===== src/rtl/pipo_load_arbiter_pkg.sv =====
// ============================================================================
// Module      : pipo_arb_pkg
// Description : Shared FSM encoding and sizing constants for pipo_load_arbiter.
// Revision    : 1.0 - initial release
// ============================================================================
`default_nettype none

package pipo_arb_pkg;

    typedef enum logic [1:0] {
        ST_IDLE = 2'd0,
        ST_LOAD = 2'd1,
        ST_HOLD = 2'd2
    } arb_state_t;

    localparam int unsigned C_DATA_WIDTH_DEF  = 8;
    localparam int unsigned C_HOLD_CYCLES_MAX = 15;
    localparam int unsigned C_HOLD_CNT_W      = 4;

    // Round-robin pick: a lone request wins; on contention the non-owner wins.
    function automatic logic rr_pick(input logic [1:0] req_i, input logic owner_i);
        if (req_i == 2'b11) begin
            return ~owner_i;
        end
        return req_i[1];
    endfunction

endpackage

`default_nettype wire


===== src/rtl/pipo_load_arbiter_if.sv =====
// ============================================================================
// Module      : pipo_load_arbiter_if
// Description : Request/data/status bundle of the arbiter; load counters are
//               present only when PIPO_ARB_STATS_EN is defined.
// Revision    : 1.0 - initial release
// ============================================================================
`default_nettype none

interface pipo_load_arbiter_if
    import pipo_arb_pkg::*;
#(
    parameter int DATA_WIDTH = C_DATA_WIDTH_DEF
);

    logic [1:0]            req;
    logic [DATA_WIDTH-1:0] data0;
    logic [DATA_WIDTH-1:0] data1;
    logic [1:0]            ack;
    logic [DATA_WIDTH-1:0] q;
    logic                  q_valid;
    logic                  busy;
    logic                  owner;
`ifdef PIPO_ARB_STATS_EN
    logic [15:0]           load_count0;
    logic [15:0]           load_count1;

    modport master (output req, data0, data1,
                    input  ack, q, q_valid, busy, owner, load_count0, load_count1);
    modport slave  (input  req, data0, data1,
                    output ack, q, q_valid, busy, owner, load_count0, load_count1);
`else
    modport master (output req, data0, data1,
                    input  ack, q, q_valid, busy, owner);
    modport slave  (input  req, data0, data1,
                    output ack, q, q_valid, busy, owner);
`endif

endinterface

`default_nettype wire


===== src/rtl/pipo_load_arbiter_reg.sv =====
// ============================================================================
// Module      : pipo_reg_en
// Description : Parallel-in parallel-out register with load enable and
//               synchronous clear.
// Revision    : 1.0 - initial release
// ============================================================================
`default_nettype none

module pipo_reg_en #(
    parameter int WIDTH = 8
) (
    input  wire logic             clk,
    input  wire logic             reset,
    input  wire logic             load,
    input  wire logic [WIDTH-1:0] d,
    output logic      [WIDTH-1:0] q
);

    always_ff @(posedge clk) begin
        if (reset) begin
            q <= '0;
        end else if (load) begin
            q <= d;
        end
    end

endmodule

`default_nettype wire


===== src/rtl/pipo_load_arbiter.sv =====
// ============================================================================
// Module      : pipo_load_arbiter
// Description : Two-requester round-robin arbiter loading a shared register,
//               with a post-load hold window. Optional per-requester load
//               counters under PIPO_ARB_STATS_EN.
// Revision    : 1.0 - initial release
// ============================================================================
`default_nettype none

module pipo_load_arbiter
    import pipo_arb_pkg::*;
#(
    parameter int DATA_WIDTH  = C_DATA_WIDTH_DEF,
    parameter int HOLD_CYCLES = 2
) (
    input wire logic           clk,
    input wire logic           reset,
    pipo_load_arbiter_if.slave bus
);

    // Counter is preloaded with HOLD_CYCLES-1 so HOLD spans exactly HOLD_CYCLES cycles.
    localparam logic [C_HOLD_CNT_W-1:0] C_HOLD_LOAD = C_HOLD_CNT_W'(HOLD_CYCLES - 1);

    arb_state_t              r_state;
    arb_state_t              w_next_state;
    logic                    r_grant;
    logic                    w_grant_next;
    logic [C_HOLD_CNT_W-1:0] r_hold_cnt;
    logic [C_HOLD_CNT_W-1:0] w_hold_cnt_next;
    logic                    r_owner;
    logic                    r_q_valid;
    logic                    w_load;
    logic [1:0]              w_ack;
    logic [DATA_WIDTH-1:0]   w_d;
    logic [DATA_WIDTH-1:0]   w_q;

    always_ff @(posedge clk) begin
        if (reset) begin
            r_state    <= ST_IDLE;
            r_grant    <= 1'b0;
            r_hold_cnt <= '0;
            r_owner    <= 1'b1;
            r_q_valid  <= 1'b0;
        end else begin
            r_state    <= w_next_state;
            r_grant    <= w_grant_next;
            r_hold_cnt <= w_hold_cnt_next;
            if (w_load) begin
                r_owner   <= r_grant;
                r_q_valid <= 1'b1;
            end
        end
    end

    always_comb begin
        w_next_state    = r_state;
        w_grant_next    = r_grant;
        w_hold_cnt_next = r_hold_cnt;
        w_load          = 1'b0;
        w_ack           = 2'b00;
        case (r_state)
            ST_IDLE: begin
                if (bus.req != 2'b00) begin
                    w_next_state = ST_LOAD;
                    w_grant_next = rr_pick(bus.req, r_owner);
                end
            end
            ST_LOAD: begin
                // A withdrawn request or a concurrent reset aborts the load.
                if (bus.req[r_grant] && !reset) begin
                    w_load          = 1'b1;
                    w_ack[r_grant]  = 1'b1;
                    w_next_state    = ST_HOLD;
                    w_hold_cnt_next = C_HOLD_LOAD;
                end else begin
                    w_next_state = ST_IDLE;
                end
            end
            ST_HOLD: begin
                if (r_hold_cnt == '0) begin
                    w_next_state = ST_IDLE;
                end else begin
                    w_hold_cnt_next = r_hold_cnt - 1'b1;
                end
            end
            default: begin
                w_next_state = ST_IDLE;
            end
        endcase
    end

    assign w_d = r_grant ? bus.data1 : bus.data0;

    pipo_reg_en #(
        .WIDTH (DATA_WIDTH)
    ) u_reg (
        .clk   (clk),
        .reset (reset),
        .load  (w_load),
        .d     (w_d),
        .q     (w_q)
    );

    assign bus.ack     = w_ack;
    assign bus.q       = w_q;
    assign bus.q_valid = r_q_valid;
    assign bus.busy    = (r_state != ST_IDLE);
    assign bus.owner   = r_owner;

`ifdef PIPO_ARB_STATS_EN
    logic [15:0] r_load_count0;
    logic [15:0] r_load_count1;

    always_ff @(posedge clk) begin
        if (reset) begin
            r_load_count0 <= '0;
            r_load_count1 <= '0;
        end else if (w_load) begin
            if (!r_grant && r_load_count0 != 16'hFFFF) begin
                r_load_count0 <= r_load_count0 + 16'd1;
            end
            if (r_grant && r_load_count1 != 16'hFFFF) begin
                r_load_count1 <= r_load_count1 + 16'd1;
            end
        end
    end

    assign bus.load_count0 = r_load_count0;
    assign bus.load_count1 = r_load_count1;
`endif

endmodule

`default_nettype wire


===== src/flat_wrapper.sv =====
// flat-port wrapper written by rule: the top's interface ports become plain ports
module pipo_load_arbiter_flat import pipo_arb_pkg::*;
#(
    parameter int DATA_WIDTH  = C_DATA_WIDTH_DEF,
    parameter int HOLD_CYCLES = 2
)
  (clk, reset, bus_req, bus_data0, bus_data1, bus_ack, bus_q, bus_q_valid, bus_busy, bus_owner);
  pipo_load_arbiter_if #(.DATA_WIDTH(DATA_WIDTH)) bus_i ();
  input wire logic clk;
  input wire logic reset;
  input wire logic [$bits(bus_i.req)-1:0] bus_req;
  input wire logic [$bits(bus_i.data0)-1:0] bus_data0;
  input wire logic [$bits(bus_i.data1)-1:0] bus_data1;
  output wire logic [$bits(bus_i.ack)-1:0] bus_ack;
  output wire logic [$bits(bus_i.q)-1:0] bus_q;
  output wire logic [$bits(bus_i.q_valid)-1:0] bus_q_valid;
  output wire logic [$bits(bus_i.busy)-1:0] bus_busy;
  output wire logic [$bits(bus_i.owner)-1:0] bus_owner;
  assign bus_i.req = bus_req;
  assign bus_i.data0 = bus_data0;
  assign bus_i.data1 = bus_data1;
  assign bus_ack = bus_i.ack;
  assign bus_q = bus_i.q;
  assign bus_q_valid = bus_i.q_valid;
  assign bus_busy = bus_i.busy;
  assign bus_owner = bus_i.owner;
  pipo_load_arbiter #(.DATA_WIDTH(DATA_WIDTH), .HOLD_CYCLES(HOLD_CYCLES)) u_core (.clk(clk), .reset(reset), .bus(bus_i));
endmodule

===== config.mk =====
export PLATFORM = asap7
export DESIGN_NAME = pipo_load_arbiter_flat
export DESIGN_NICKNAME = d
export VERILOG_FILES = /design/src/rtl/pipo_load_arbiter_pkg.sv /design/src/rtl/pipo_load_arbiter_if.sv /design/src/rtl/pipo_load_arbiter_reg.sv /design/src/rtl/pipo_load_arbiter.sv /design/src/flat_wrapper.sv
export SDC_FILE = /design/constraint.sdc
export NUM_CORES = 1
export LEC_CHECK = 0
export BUFFER_PORTS_ARGS = -buffer_cell BUFx2_ASAP7_75t_R
export CAP_MARGIN = 30
export CORE_MARGIN = 1
export CORE_UTILIZATION = 45
export CORNER = WC
export DETAILED_ROUTE_END_ITERATION = 10
export PLACE_DENSITY = 0.81
export SLEW_MARGIN = 5
export SYNTH_ARGS = -nofsm -noshare
export SYNTH_HDL_FRONTEND = slang
export SYNTH_HIERARCHICAL = 1
export SYNTH_MINIMUM_KEEP_SIZE = 0
export SYNTH_SLANG_ARGS = --single-unit

===== constraint.sdc =====
# times in ps, capacitances in fF
create_clock -name clk -period 500 [get_ports clk]
set_input_delay 25 -clock clk [delete_from_list [all_inputs] [get_ports clk]]
set_output_delay 25 -clock clk [all_outputs]
set_load 1 [all_outputs]

======== Yosys cells after proc, flatten, opt, wreduce, memory -nomap -nowiden ========
Cells that the tools add are included.
cells by class
  bitwise gates (word level) .............. 1
  add/subtract/negate cells ............... 1
  muxes and demuxes ....................... 21
  div/mod/pow operators ................... 0
  multipliers ............................. 0
  magnitude comparators ................... 2
  reductions and logical operators ........ 11
  equal/unequal tests ..................... 7
  shift operators ......................... 0
operator list
  cell                                                                          count
  1-bit 2-to-1 mux                                                              10
  2-bit 2-to-1 mux                                                              5
  4-bit 2-to-1 mux                                                              2
  8-bit 2-to-1 mux                                                              1
  4-bit case mux with 2 select lines                                            1
  2-bit by 1-bit != test with 1-bit output, second input constant               3
  2-bit case mux with 3 select lines                                            1
  2-bit nonzero test                                                            3
  2-bit equality test, second input constant                                    2
  4-bit zero test                                                               1
  2-bit AND reduction                                                           2
  4-bit by 1-bit subtractor with 4-bit output, second input constant            1
  3-bit AND reduction                                                           1
  2-bit by 1-bit equality test with 1-bit output, second input constant         1
  1-bit logical AND                                                             2
  2-bit zero test                                                               1
  1-bit by 2-bit less-than comparator with 1-bit output, second input constant  1
  2-bit != test, second input constant                                          1
  1-bit demux with 1-bit select                                                 1
  1-bit greater-or-equal comparator, second input constant                      1
  1-bit zero test                                                               1
  1-bit NOT                                                                     1
word-level totals
  bits of input ports ..................... 20
  output and inout bits ................... 13
  memories ................................ 0
  logic and storage cells ................. 49
  flip-flop bits (word level) ............. 17
  bits in writable memories ............... 0
  ROM bits ................................ 0
  bits in latches ......................... 0

======== Longest topological paths before layout ========
Gate-level depths: netlist of run 1.
  word-level depth ........................ 6
  mapped depth ............................ 7
  gate-level depth less buffers ........... 6

======== Hierarchy ========
The synthesis of run 1 kept the hierarchy.
modules (own cells, without submodules)
  module             times used  sequential area each (um^2)  cells an instance  area each (um^2)
  pipo_load_arbiter  1           2.624                        80                 9.200
  pipo_reg_en        1           2.333                        42                 5.526

======== Worst setup path before layout of run 1 ========
No wires, ideal clock.
  path kind ............................... register to register
  from .................................... register u_core.r_state[1]
  to ...................................... register u_core.u_reg.q[0]
  setup slack ............................. 118.2 ps
  period minus slack after synthesis ...... 381.8 ps
  arrival ................................. 351.9 ps
  setup time .............................. 29.9 ps
  required time ........................... 470.1 ps
  buffers on the path ..................... 1
  stages on the path, launching flop included .. 8
  cell sequence ........................... DFFHQNx1 -> INVx4 -> OR3x1 -> OR2x4 -> INVx1 -> BUFx12f -> NAND2x1 -> AOI21x1
on the way
  longest elaborated chain between the ends .. 2
ends and longest elaborated chain
  element                                         RTL line                     source
  from (decl)                                     pipo_load_arbiter.sv:24      arb_state_t r_state;
  from (signal assigned)                          pipo_load_arbiter.sv:45      r_state <= w_next_state;
  2-bit by 1-bit equality test with 1-bit output  pipo_load_arbiter.sv:61      case (r_state)
  1-bit 2-to-1 mux                                pipo_load_arbiter.sv:61
  via u_core.w_load                               pipo_load_arbiter.sv:32      logic w_load;
  to (signal assigned)                            pipo_load_arbiter_reg.sv:21  q <= '0;
  to (signal assigned)                            pipo_load_arbiter_reg.sv:23  q <= d;
  to (decl)                                       pipo_load_arbiter_reg.sv:16  output logic [WIDTH-1:0] q
The timed path passes the listed nets, and every way through them passes these cells.
A chain may end at the register's enable or synchronous reset.

======== Worst setup path in the final report of run 1 ========
  from .................................... register u_core.r_state[1]
  to ...................................... register u_core.u_reg.q[1]
The elaborated chain is that of the path after synthesis.

==> results.tsv, run 1 <==
metric	value	unit
P_leak	232.5	nW
dpl hpwl	209.1	µm
Design Power	0.00006581	W
Max rail drop VDD	0.001788	V
pwr/cell area	3679	nW/µm²
post_cts resized	0	
core area	30.62	µm²
Max FO, Critical Path	16	
Unique masters post-synth	28	
M4 wire len	21	µm
type of element capturing the critical path	register	
Slew Limit Fails	0	
R2R Setup Slk	47	ps
Via density	5.572	
sequential share of the synthesized area	0.3366	
Die Width	7.720	µm
DRT iter0 DRCs	52	
htree depth	1	
clock buffer depth	2	
Mapped Nets	142	
post-CTS setup buffers	0	
final WL	255	µm
Setup CP Type	reg2reg	
Avg WL per Cell	1.314	µm
CTS tree	built	
port bufs	32	
minimum clock period	453.4	ps
Top Layer Used	M5	
Pre-antenna DRT Iters	3	
GRT Util Overall	0.05611	
Antenna Cells	0	
vias in the first global route	1148	
Final nets	175	
share of cells above drive strength 1	0.5130	
hold path start	bus_req[1]	
CTS buffer count	3	
DR vias	1081	
number of fill cells	176	
total negative slack	0	ps
worst flop-to-flop path endpoint	u_core/u_reg/q[1]	
Setup violations, final	0	
wire length of the first global-routing pass	428	µm
post-route cell area	17.89	µm²
clock sinks	17	
worst-case clock skew	5.455	ps
synthesized cell area	14.73	µm²
initial core utilization	0.4810	
Yosys reg bits	17	
M3 WL	122	µm
worst-skew pair later-pin latency	66	ps
Core Rows	20	
Max Cap Viol	0	
worst hold path type	in2reg	
cells after synthesis	122	
largest net degree at the start of global routing	17	
Setup crit start kind	register	
fin crit share	0.9068	
RSZ-0062 raised after global routing	false	
WP data required	565	ps
antenna viol nets, final	0	
critical-path cell list	INVx4 -> OR3x1 -> OR2x4 -> INVx1 -> OR2x4 -> AOI21x1	
CP max stage delay	117	ps
Residual DRC	0	
Warnings, synthesis	34	
hold_buf cts	0	
status	finished, final reports clean	
Post-Syn Area per Cell	0.1207	µm²
Syn-to-layout area delta	21.48	%
Worst Hold End	u_core/r_state[0]	
Top Ports	33	
Worst-Margin Slew	189.9	ps
Max Fclk	2.205	GHz
Hold Vio Cnt, Final	0	
DIE HEIGHT	7.720	µm
Cells on Worst Hold Path	2	
Reg-to-Reg Start	u_core/r_state[1]	
M2 WL	88	µm
cells on worst reg2reg path	6	
Root Driver	BUFx2	
grt total ovfl	0	
Die ar.	59.60	µm²
Area after DPL	17.60	µm²
Worst-path clk slew	46	ps
Crit path top cell by count	OR2x4	
Slew HR	0.4067	
gpl congestion	0.4875	
CP arrival	518	ps
slowest cell on the critical path	DFFHQNx1	
-- power breakdown --
| group | internal [W] | switching (W) | leakage (nW) | total [W] |
|---|---|---|---|---|
| logic | 0.00000810 | 0.00000689 | 184 | 0.0000152 |
| registers | 0.0000333 | 0.000000963 | 44.6 | 0.0000343 |
| clock network | 0.00000634 | 0.00000999 | 3.77 | 0.0000163 |
| total | 0.0000477 | 0.0000178 | 232 | 0.0000658 |
-- registers in the layout, summed over array words and instances (netlist names) --
name	flops
u_core/r_grant	1
u_core/bus.owner	1
u_core/bus.q_valid	1
u_core/r_hold_cnt	4
u_core/r_state	2
u_core/u_reg/q	8
-- cell usage after synthesis, drive strengths merged --
| cell type | n | area share |
|---|---|---|
| AND2 | 10 | 0.059 |
| AND4 | 5 | 0.039 |
| AO21 | 10 | 0.060 |
| AOI21 | 9 | 0.071 |
| AOI211 | 1 | 0.012 |
| BUF | 7 | 0.057 |
| DFFHQN | 17 | 0.34 |
| INV | 23 | 0.072 |
| NAND2 | 11 | 0.065 |
| NOR2 | 4 | 0.024 |
| NOR3 | 1 | 0.011 |
| OA21 | 4 | 0.028 |
| OA211 | 4 | 0.032 |
| OA22 | 1 | 0.0099 |
| OA31 | 1 | 0.015 |
| OR2 | 9 | 0.067 |
| OR3 | 1 | 0.0059 |
| OR4 | 3 | 0.024 |
| XNOR2 | 1 | 0.011 |
-- area by class of cell --
class / instances / area, µm² / area share
clock buffers: 4 / 0.2916 / 0.01630
inverters: 23 / 1.064 / 0.05949
multi-input cells: 75 / 7.859 / 0.4393
flip-flops and latches: 17 / 4.957 / 0.2771
well taps: 40 / 1.166 / 0.06520
repair buffers: 35 / 2.552 / 0.1426
-- through the flow --
step	hold WS (ps)	setup WS [ps]	utilization	cells
2_1_floorplan	41.96	118.2	-	122
3_3_place_gp	79.23	63.00	0.5748	190
6_report	6.809	46.59	0.5843	194
3_5_place_dp	80.84	52.86	0.5748	190
4_1_cts	7.812	47.53	0.5843	194
5_1_grt	3.030	31.10	0.5843	194
-- worst max-delay path, delay by kind of cell (launching register included) --
kind | cells | cell delay [ps]
simple gates | 3 | 198
compound gates | 1 | 15
flops | 1 | 117
buf+inv | 2 | 120
-- metal layers --
layer | up-vias | GRT usage
M1 | 454 | -
M5 | 0 | 0.04220
M4 | 25 | 0.02313
M6 | 0 | 0
M7 | - | 0
M2 | 539 | 0.09936
M3 | 63 | 0.1124
-- worst max path at each step --
| stage | start | end | slack (ps) | cells past startpoint |
|---|---|---|---|---|
| 6_report | u_core/r_state[1] | u_core/u_reg/q[1] | 47 | 6 |
| 5_1_grt | u_core/r_state[1] | u_core/u_reg/q[1] | 31 | 6 |
| 4_1_cts | u_core/r_state[1] | u_core/u_reg/q[1] | 48 | 6 |
| 3_5_place_dp | u_core/r_state[1] | u_core/u_reg/q[1] | 53 | 6 |
| 3_3_place_gp | u_core/r_state[1] | u_core/u_reg/q[1] | 63 | 6 |
| 2_1_floorplan | u_core/r_state[1] | u_core/u_reg/q[0] | 118 | 7 |
-- cell families (layout without fill, tap and decap cells) --
group,count (synthesis),in the layout,synth area share
AND/OR/NAND/NOR,44,44,0.2950
AO/OA/AOI/OAI,30,30,0.2277
buffers and inverters,30,62,0.1297
flip-flops,17,17,0.3366
XOR/XNOR,1,1,0.01089
-- layout by cell type, fill, tap and decap left out --
| cell | instances |
|---|---|
| AO21x2 | 1 |
| OA22x2 | 1 |
| OR2x4 | 7 |
| OA211x2 | 4 |
| AND4x2 | 4 |
| OA31x2 | 1 |
| AO21x1 | 9 |
| OR4x2 | 3 |
| BUFx2 | 39 |
| INVx1 | 21 |
| DFFHQNx1 | 17 |
| NAND2x1 | 11 |
| XNOR2x2 | 1 |
| NOR2x1 | 4 |
| OA21x2 | 4 |
| OR2x2 | 2 |
| AND2x2 | 10 |
| INVx2 | 1 |
| OR3x1 | 1 |
| NOR3x1 | 1 |
| INVx4 | 1 |
| AND4x1 | 1 |
| AOI21x1 | 9 |
| AOI211x1 | 1 |
(Power assumes the default switching activity.)
==> run 2, diff against run 1 <==
RECOVER_POWER = 100   (was not set)
==> run 2 against run 1 <==
Non-clock buffer count is the same. Combinational power about the same. Worst hold slack unchanged. Sequential cell count did not move. Worst setup slack unchanged. Critical endpoint unchanged. Critical path depth did not move. Utilization hardly changed. Final area barely moved. Power barely moved. Sequential share of layout area about the same. Final cell count unchanged.
==> results.tsv, run 2 (same netlist as run 1, synthesis figures left out) <==
metric	value	unit
status	finished, final reports clean	
Syn-to-layout area delta	21.38	%
max reg flops	8	
hold_buf cts	0	
FF+latch area	4.957	µm²
Die ar.	59.60	µm²
Setup crit start kind	register	
pwr/cell area	3679	nW/µm²
Root Driver	BUFx2	
worst-skew pair later-pin latency	66	ps
Multi-input gate area	7.859	µm²
Worst-Margin Slew	189.9	ps
Worst-path clk slew	46	ps
vias in the first global route	1148	
M4 wire len	21	µm
gpl congestion	0.4875	
share of cells above drive strength 1	0.5065	
Avg WL per Cell	1.314	µm
Hold Vio Cnt, Final	0	
Final nets	175	
initial core utilization	0.4810	
top flop regs	u_core/u_reg/q x8, u_core/r_hold_cnt x4, u_core/r_state x2	
Slew Limit Fails	0	
Residual DRC	0	
GRT Util Overall	0.05611	
Slew HR	0.4067	
post_cts resized	0	
minimum clock period	453.4	ps
Setup violations, final	0	
Critical path buffers and inverters	2	
critical path's top delay family	simple AND/OR/NAND/NOR gates	
Pre-antenna DRT Iters	3	
Biggest register	u_core/u_reg/q	
commonest non-fill, non-tap cell in the layout	BUFx2	
port bufs	32	
final WL	255	µm
most frequent cells in the layout	BUFx2 (39), INVx1 (22), DFFHQNx1 (17), NAND2x1 (11), AND2x2 (10)	
number of fill cells	177	
htree depth	1	
slowest cell on the critical path	DFFHQNx1	
critical-path cell list	INVx4 -> OR3x1 -> OR2x4 -> INVx1 -> OR2x4 -> AOI21x1	
worst hold path type	in2reg	
Max FO, Critical Path	16	
hold path start	bus_req[1]	
PnR worst setup slack	46.59	ps
M2 WL	88	µm
total negative slack	0	ps
Via density	5.572	
Max Cap Viol	0	
largest net degree at the start of global routing	17	
Core Rows	20	
M3 WL	122	µm
Top Ports	33	
DRT iter0 DRCs	52	
core area	30.62	µm²
antenna viol nets, final	0	
Util after Layout	0.5838	
WP data required	565	ps
Crit path top cell by count	OR2x4	
RSZ-0062 raised after global routing	false	
P_leak	232.0	nW
dpl hpwl	209.1	µm
wire length of the first global-routing pass	428	µm
DIE HEIGHT	7.720	µm
Die Width	7.720	µm
Setup crit start	u_core/r_state[1]	
Max rail drop VDD	0.001787	V
fin crit share	0.9068	
type of element capturing the critical path	register	
grt total ovfl	0	
clock sinks	17	
CP arrival	518	ps
Top Layer Used	M5	
worst slack, placed	52.86	ps
post-CTS setup buffers	0	
CTS tree	built	
Setup CP Type	reg2reg	
CTS buffer count	3	
DR vias	1081	
Reg-to-Reg Start	u_core/r_state[1]	
worst-case clock skew	5.455	ps
Max Fclk	2.205	GHz
clock buffer depth	2	
Antenna Cells	0	
CP max stage delay	117	ps
## run 2: cell count changes in the layout (fill, tap and decap cells not counted)
cell   before  now
INVx1      21   22
INVx2       1    0
## run 2: final timing paths
kind	end	slack, ps	depth (start not counted)
min	u_core/r_state[0]	7	2
min reg2reg	u_core/bus.q_valid	81	1
max reg2reg	u_core/u_reg/q[1]	47	6
max	u_core/u_reg/q[1]	47	6
## run 2: power by group
group          internal [W]  leakage [nW]  switching, W
combinational    0.00000809           184    0.00000685
sequential        0.0000333          44.6   0.000000963
clock            0.00000634          3.77    0.00000999
## run 2: routing by layer
layer / up-vias / track usage
M5: 0 / 0.04220
M1: 454 / -
M7: - / 0
M6: 0 / 0
M3: 63 / 0.1124
M2: 539 / 0.09936
M4: 25 / 0.02313
## run 2: area by class of cell
| class | count | share of cell area |
|---|---|---|
| Clock buffer | 4 | 0.01631 |
| Inverter | 23 | 0.05873 |
| Multi-Input combinational cell | 75 | 0.4396 |
| Sequential cell | 17 | 0.2773 |
| Tap cell | 40 | 0.06525 |
| Timing Repair Buffer | 35 | 0.1427 |
## run 2: per-stage QoR
stage | cell area (µm²) | power (W) | hold slack, ps | instances
after global placement | 17.60 | 0.00005067 | 79.23 | 190
after global routing | 17.88 | 0.00006755 | 3.030 | 194
final | 17.88 | 0.00006576 | 6.809 | 194
after floorplan | 14.73 | 0.00004778 | 41.96 | 122
after detailed placement | 17.60 | 0.00005092 | 80.84 | 190
after CTS | 17.89 | 0.00006581 | 7.812 | 194
==> run 3, diff against run 2 <==
ABC_AREA = 1   (was not set)
PLACE_DENSITY = 0.8   (was 0.81)
==> run 3 against run 2 <==
Register-to-register slack improved by 59 ps. Clock skew decreased by 0.16 ps. Die area up 13%. Worst hold slack better by 0.39 ps. Critical path depth is 1 higher. Global-route usage up 0.13 points. Synthesized cell count grew 8.2%. Via count decreased by 0.65%. Critical path type unchanged. Critical endpoint is now u_core/u_reg/q[4]. Highest routed layer unchanged.
==> results.tsv, run 3 <==
metric	value	unit
CP arrival	439	ps
antenna viol nets, final	0	
port bufs	32	
GRT Util Overall	0.05746	
top flop regs	u_core/u_reg/q x8, u_core/r_hold_cnt x4, u_core/r_state x2	
Worst-path clk slew	47	ps
CTS tree	built	
worst hold path type	in2reg	
Biggest register	u_core/u_reg/q	
RSZ-0062 raised after global routing	false	
critical-path cell list	INVx1 -> NAND3x1 -> NOR2x1 -> BUFx2 -> CKINVDCx16 -> NAND2x1 -> AOI21x1	
post-synth top area cell	DFFHQNx1	
htree depth	1	
final WL	277	µm
worst-case clock skew	5.292	ps
Syn-to-layout area delta	16.12	%
Unique masters post-synth	25	
Antenna Cells	0	
Setup crit start kind	register	
Die Width	8.196	µm
Max rail drop VDD	0.0008815	V
Main synth FF type	DFFHQNx1	
number of fill cells	200	
post_cts resized	0	
Residual DRC	0	
wire length of the first global-routing pass	481	µm
Mapped Nets	152	
sequential share of the synthesized area	0.2869	
hold_buf cts	0	
Setup violations, final	0	
Via density	5.139	
Avg WL per Cell	1.325	µm
commonest non-fill, non-tap cell in the layout	BUFx2	
pwr/cell area	3423	nW/µm²
top-count cell post-synth	NAND2x1	
core area	36.57	µm²
Area after DPL	20.32	µm²
DR vias	1074	
Core Rows	22	
Synth top area share	0.2869	
P_leak	276.7	nW
clock sinks	17	
initial core utilization	0.4725	
share of synthesized registers carrying an async set or reset	0	
status	finished, final reports clean	
Root Driver	BUFx2	
grt total ovfl	0	
type of element capturing the critical path	register	
Critical path buffers and inverters	3	
Max Cap Viol	0	
CP max stage delay	105	ps
Die ar.	67.17	µm²
share of cells above drive strength 1	0.4000	
Setup CP Type	reg2reg	
DIE HEIGHT	8.196	µm
largest cells by area after synthesis	DFFHQNx1 (29%), AOI21x1 (11%), NAND2x1 (9.6%)	
critical path's top delay family	buffers and inverters	
clock buffer depth	2	
vias in the first global route	1143	
largest net degree at the start of global routing	15	
M4 wire len	20	µm
post-CTS setup buffers	0	
post-route cell area	20.06	µm²
gpl congestion	0.5059	
Slew Limit Fails	0	
synthesized cell area	17.28	µm²
Final nets	186	
Max Fclk	2.533	GHz
R2R Setup Slk	105	ps
Hold Vio Cnt, Final	0	
Post-Syn Area per Cell	0.1309	µm²
Yosys reg bits	17	
dpl hpwl	239.1	µm
Slew HR	0.5656	
Top Ports	33	
WP data required	544	ps
Max FO, Critical Path	10	
cells after synthesis	132	
Warnings, synthesis	34	
most frequent cells in the layout	BUFx2 (38), NAND2x1 (26), DFFHQNx1 (17), AOI21x1 (16), INVx1 (12)	
worst-skew pair later-pin latency	67	ps
max reg flops	8	
DRT iter0 DRCs	5	
M3 WL	135	µm
CTS buffer count	3	
total negative slack	0	ps
minimum clock period	394.8	ps
commonest cells in the netlist	NAND2x1 (19), DFFHQNx1 (17), AOI21x1 (16)	
fin crit share	0.7897	
M2 WL	99	µm
slowest cell on the critical path	DFFHQNx1	
Pre-antenna DRT Iters	3	
Worst-Margin Slew	139.0	ps
run 3: metal layers:
metal  GRT usage  up-vias  part of all wire
M1             -      472                 -
M2        0.1064      540              0.36
M3        0.1134       39              0.49
M4       0.02334       23             0.072
M5       0.04059        0             0.079
M6             0        0                 0
M7             0        -                 0
run 3: cell families after synthesis:
family / after synthesis / share of synthesized area
AOI/OAI and AO/OA: 34 / 0.2118
buffers and inverters: 28 / 0.1696
DFF: 17 / 0.2869
and+or+nand+nor: 53 / 0.3316
run 3: stage by stage:
stage,utilization,total power [W],hold slack [ps],std cells,setup slack [ps]
finish,0.5486,0.00006867,7.201,209,105.2
global route,0.5486,0.00007118,2.830,209,87.01
CTS,0.5638,0.00006976,6.740,209,109.5
detailed placement,0.5558,0.00005453,85.58,205,102.6
global placement,0.5558,0.00005425,84.63,205,114.4
floorplan,-,0.00005117,44.50,132,180.3
run 3: cell type report:
type | count | area (µm²) | area share
clock buffer | 4 | 0.2916 | 0.01453
inverter | 23 | 2.202 | 0.1097
multi-input combinational | 87 | 8.850 | 0.4411
sequential | 17 | 4.957 | 0.2471
tap | 44 | 1.283 | 0.06395
timing repair buffer | 34 | 2.479 | 0.1235
run 3: where the power goes:
group	internal, W	switching, W
Combinational	0.00000805	0.00000878
Clock	0.00000634	0.0000100
Sequential	0.0000334	0.00000181
run 3: worst min-delay path: cells and delay by family:
kind | cells | cell delay [ps]
buffers and inverters | 1 | 21
and+or+nand+nor | 2 | 39
AOI/OAI and AO/OA | 1 | 16
run 3: final timing paths:
path | from | to | depth (start not counted)
max | u_core/r_state[0] | u_core/u_reg/q[4] | 7
min | bus_req[0] | u_core/bus.owner | 4
max reg2reg | u_core/r_state[0] | u_core/u_reg/q[4] | 7
min reg2reg | u_core/bus.owner | u_core/bus.owner | 1
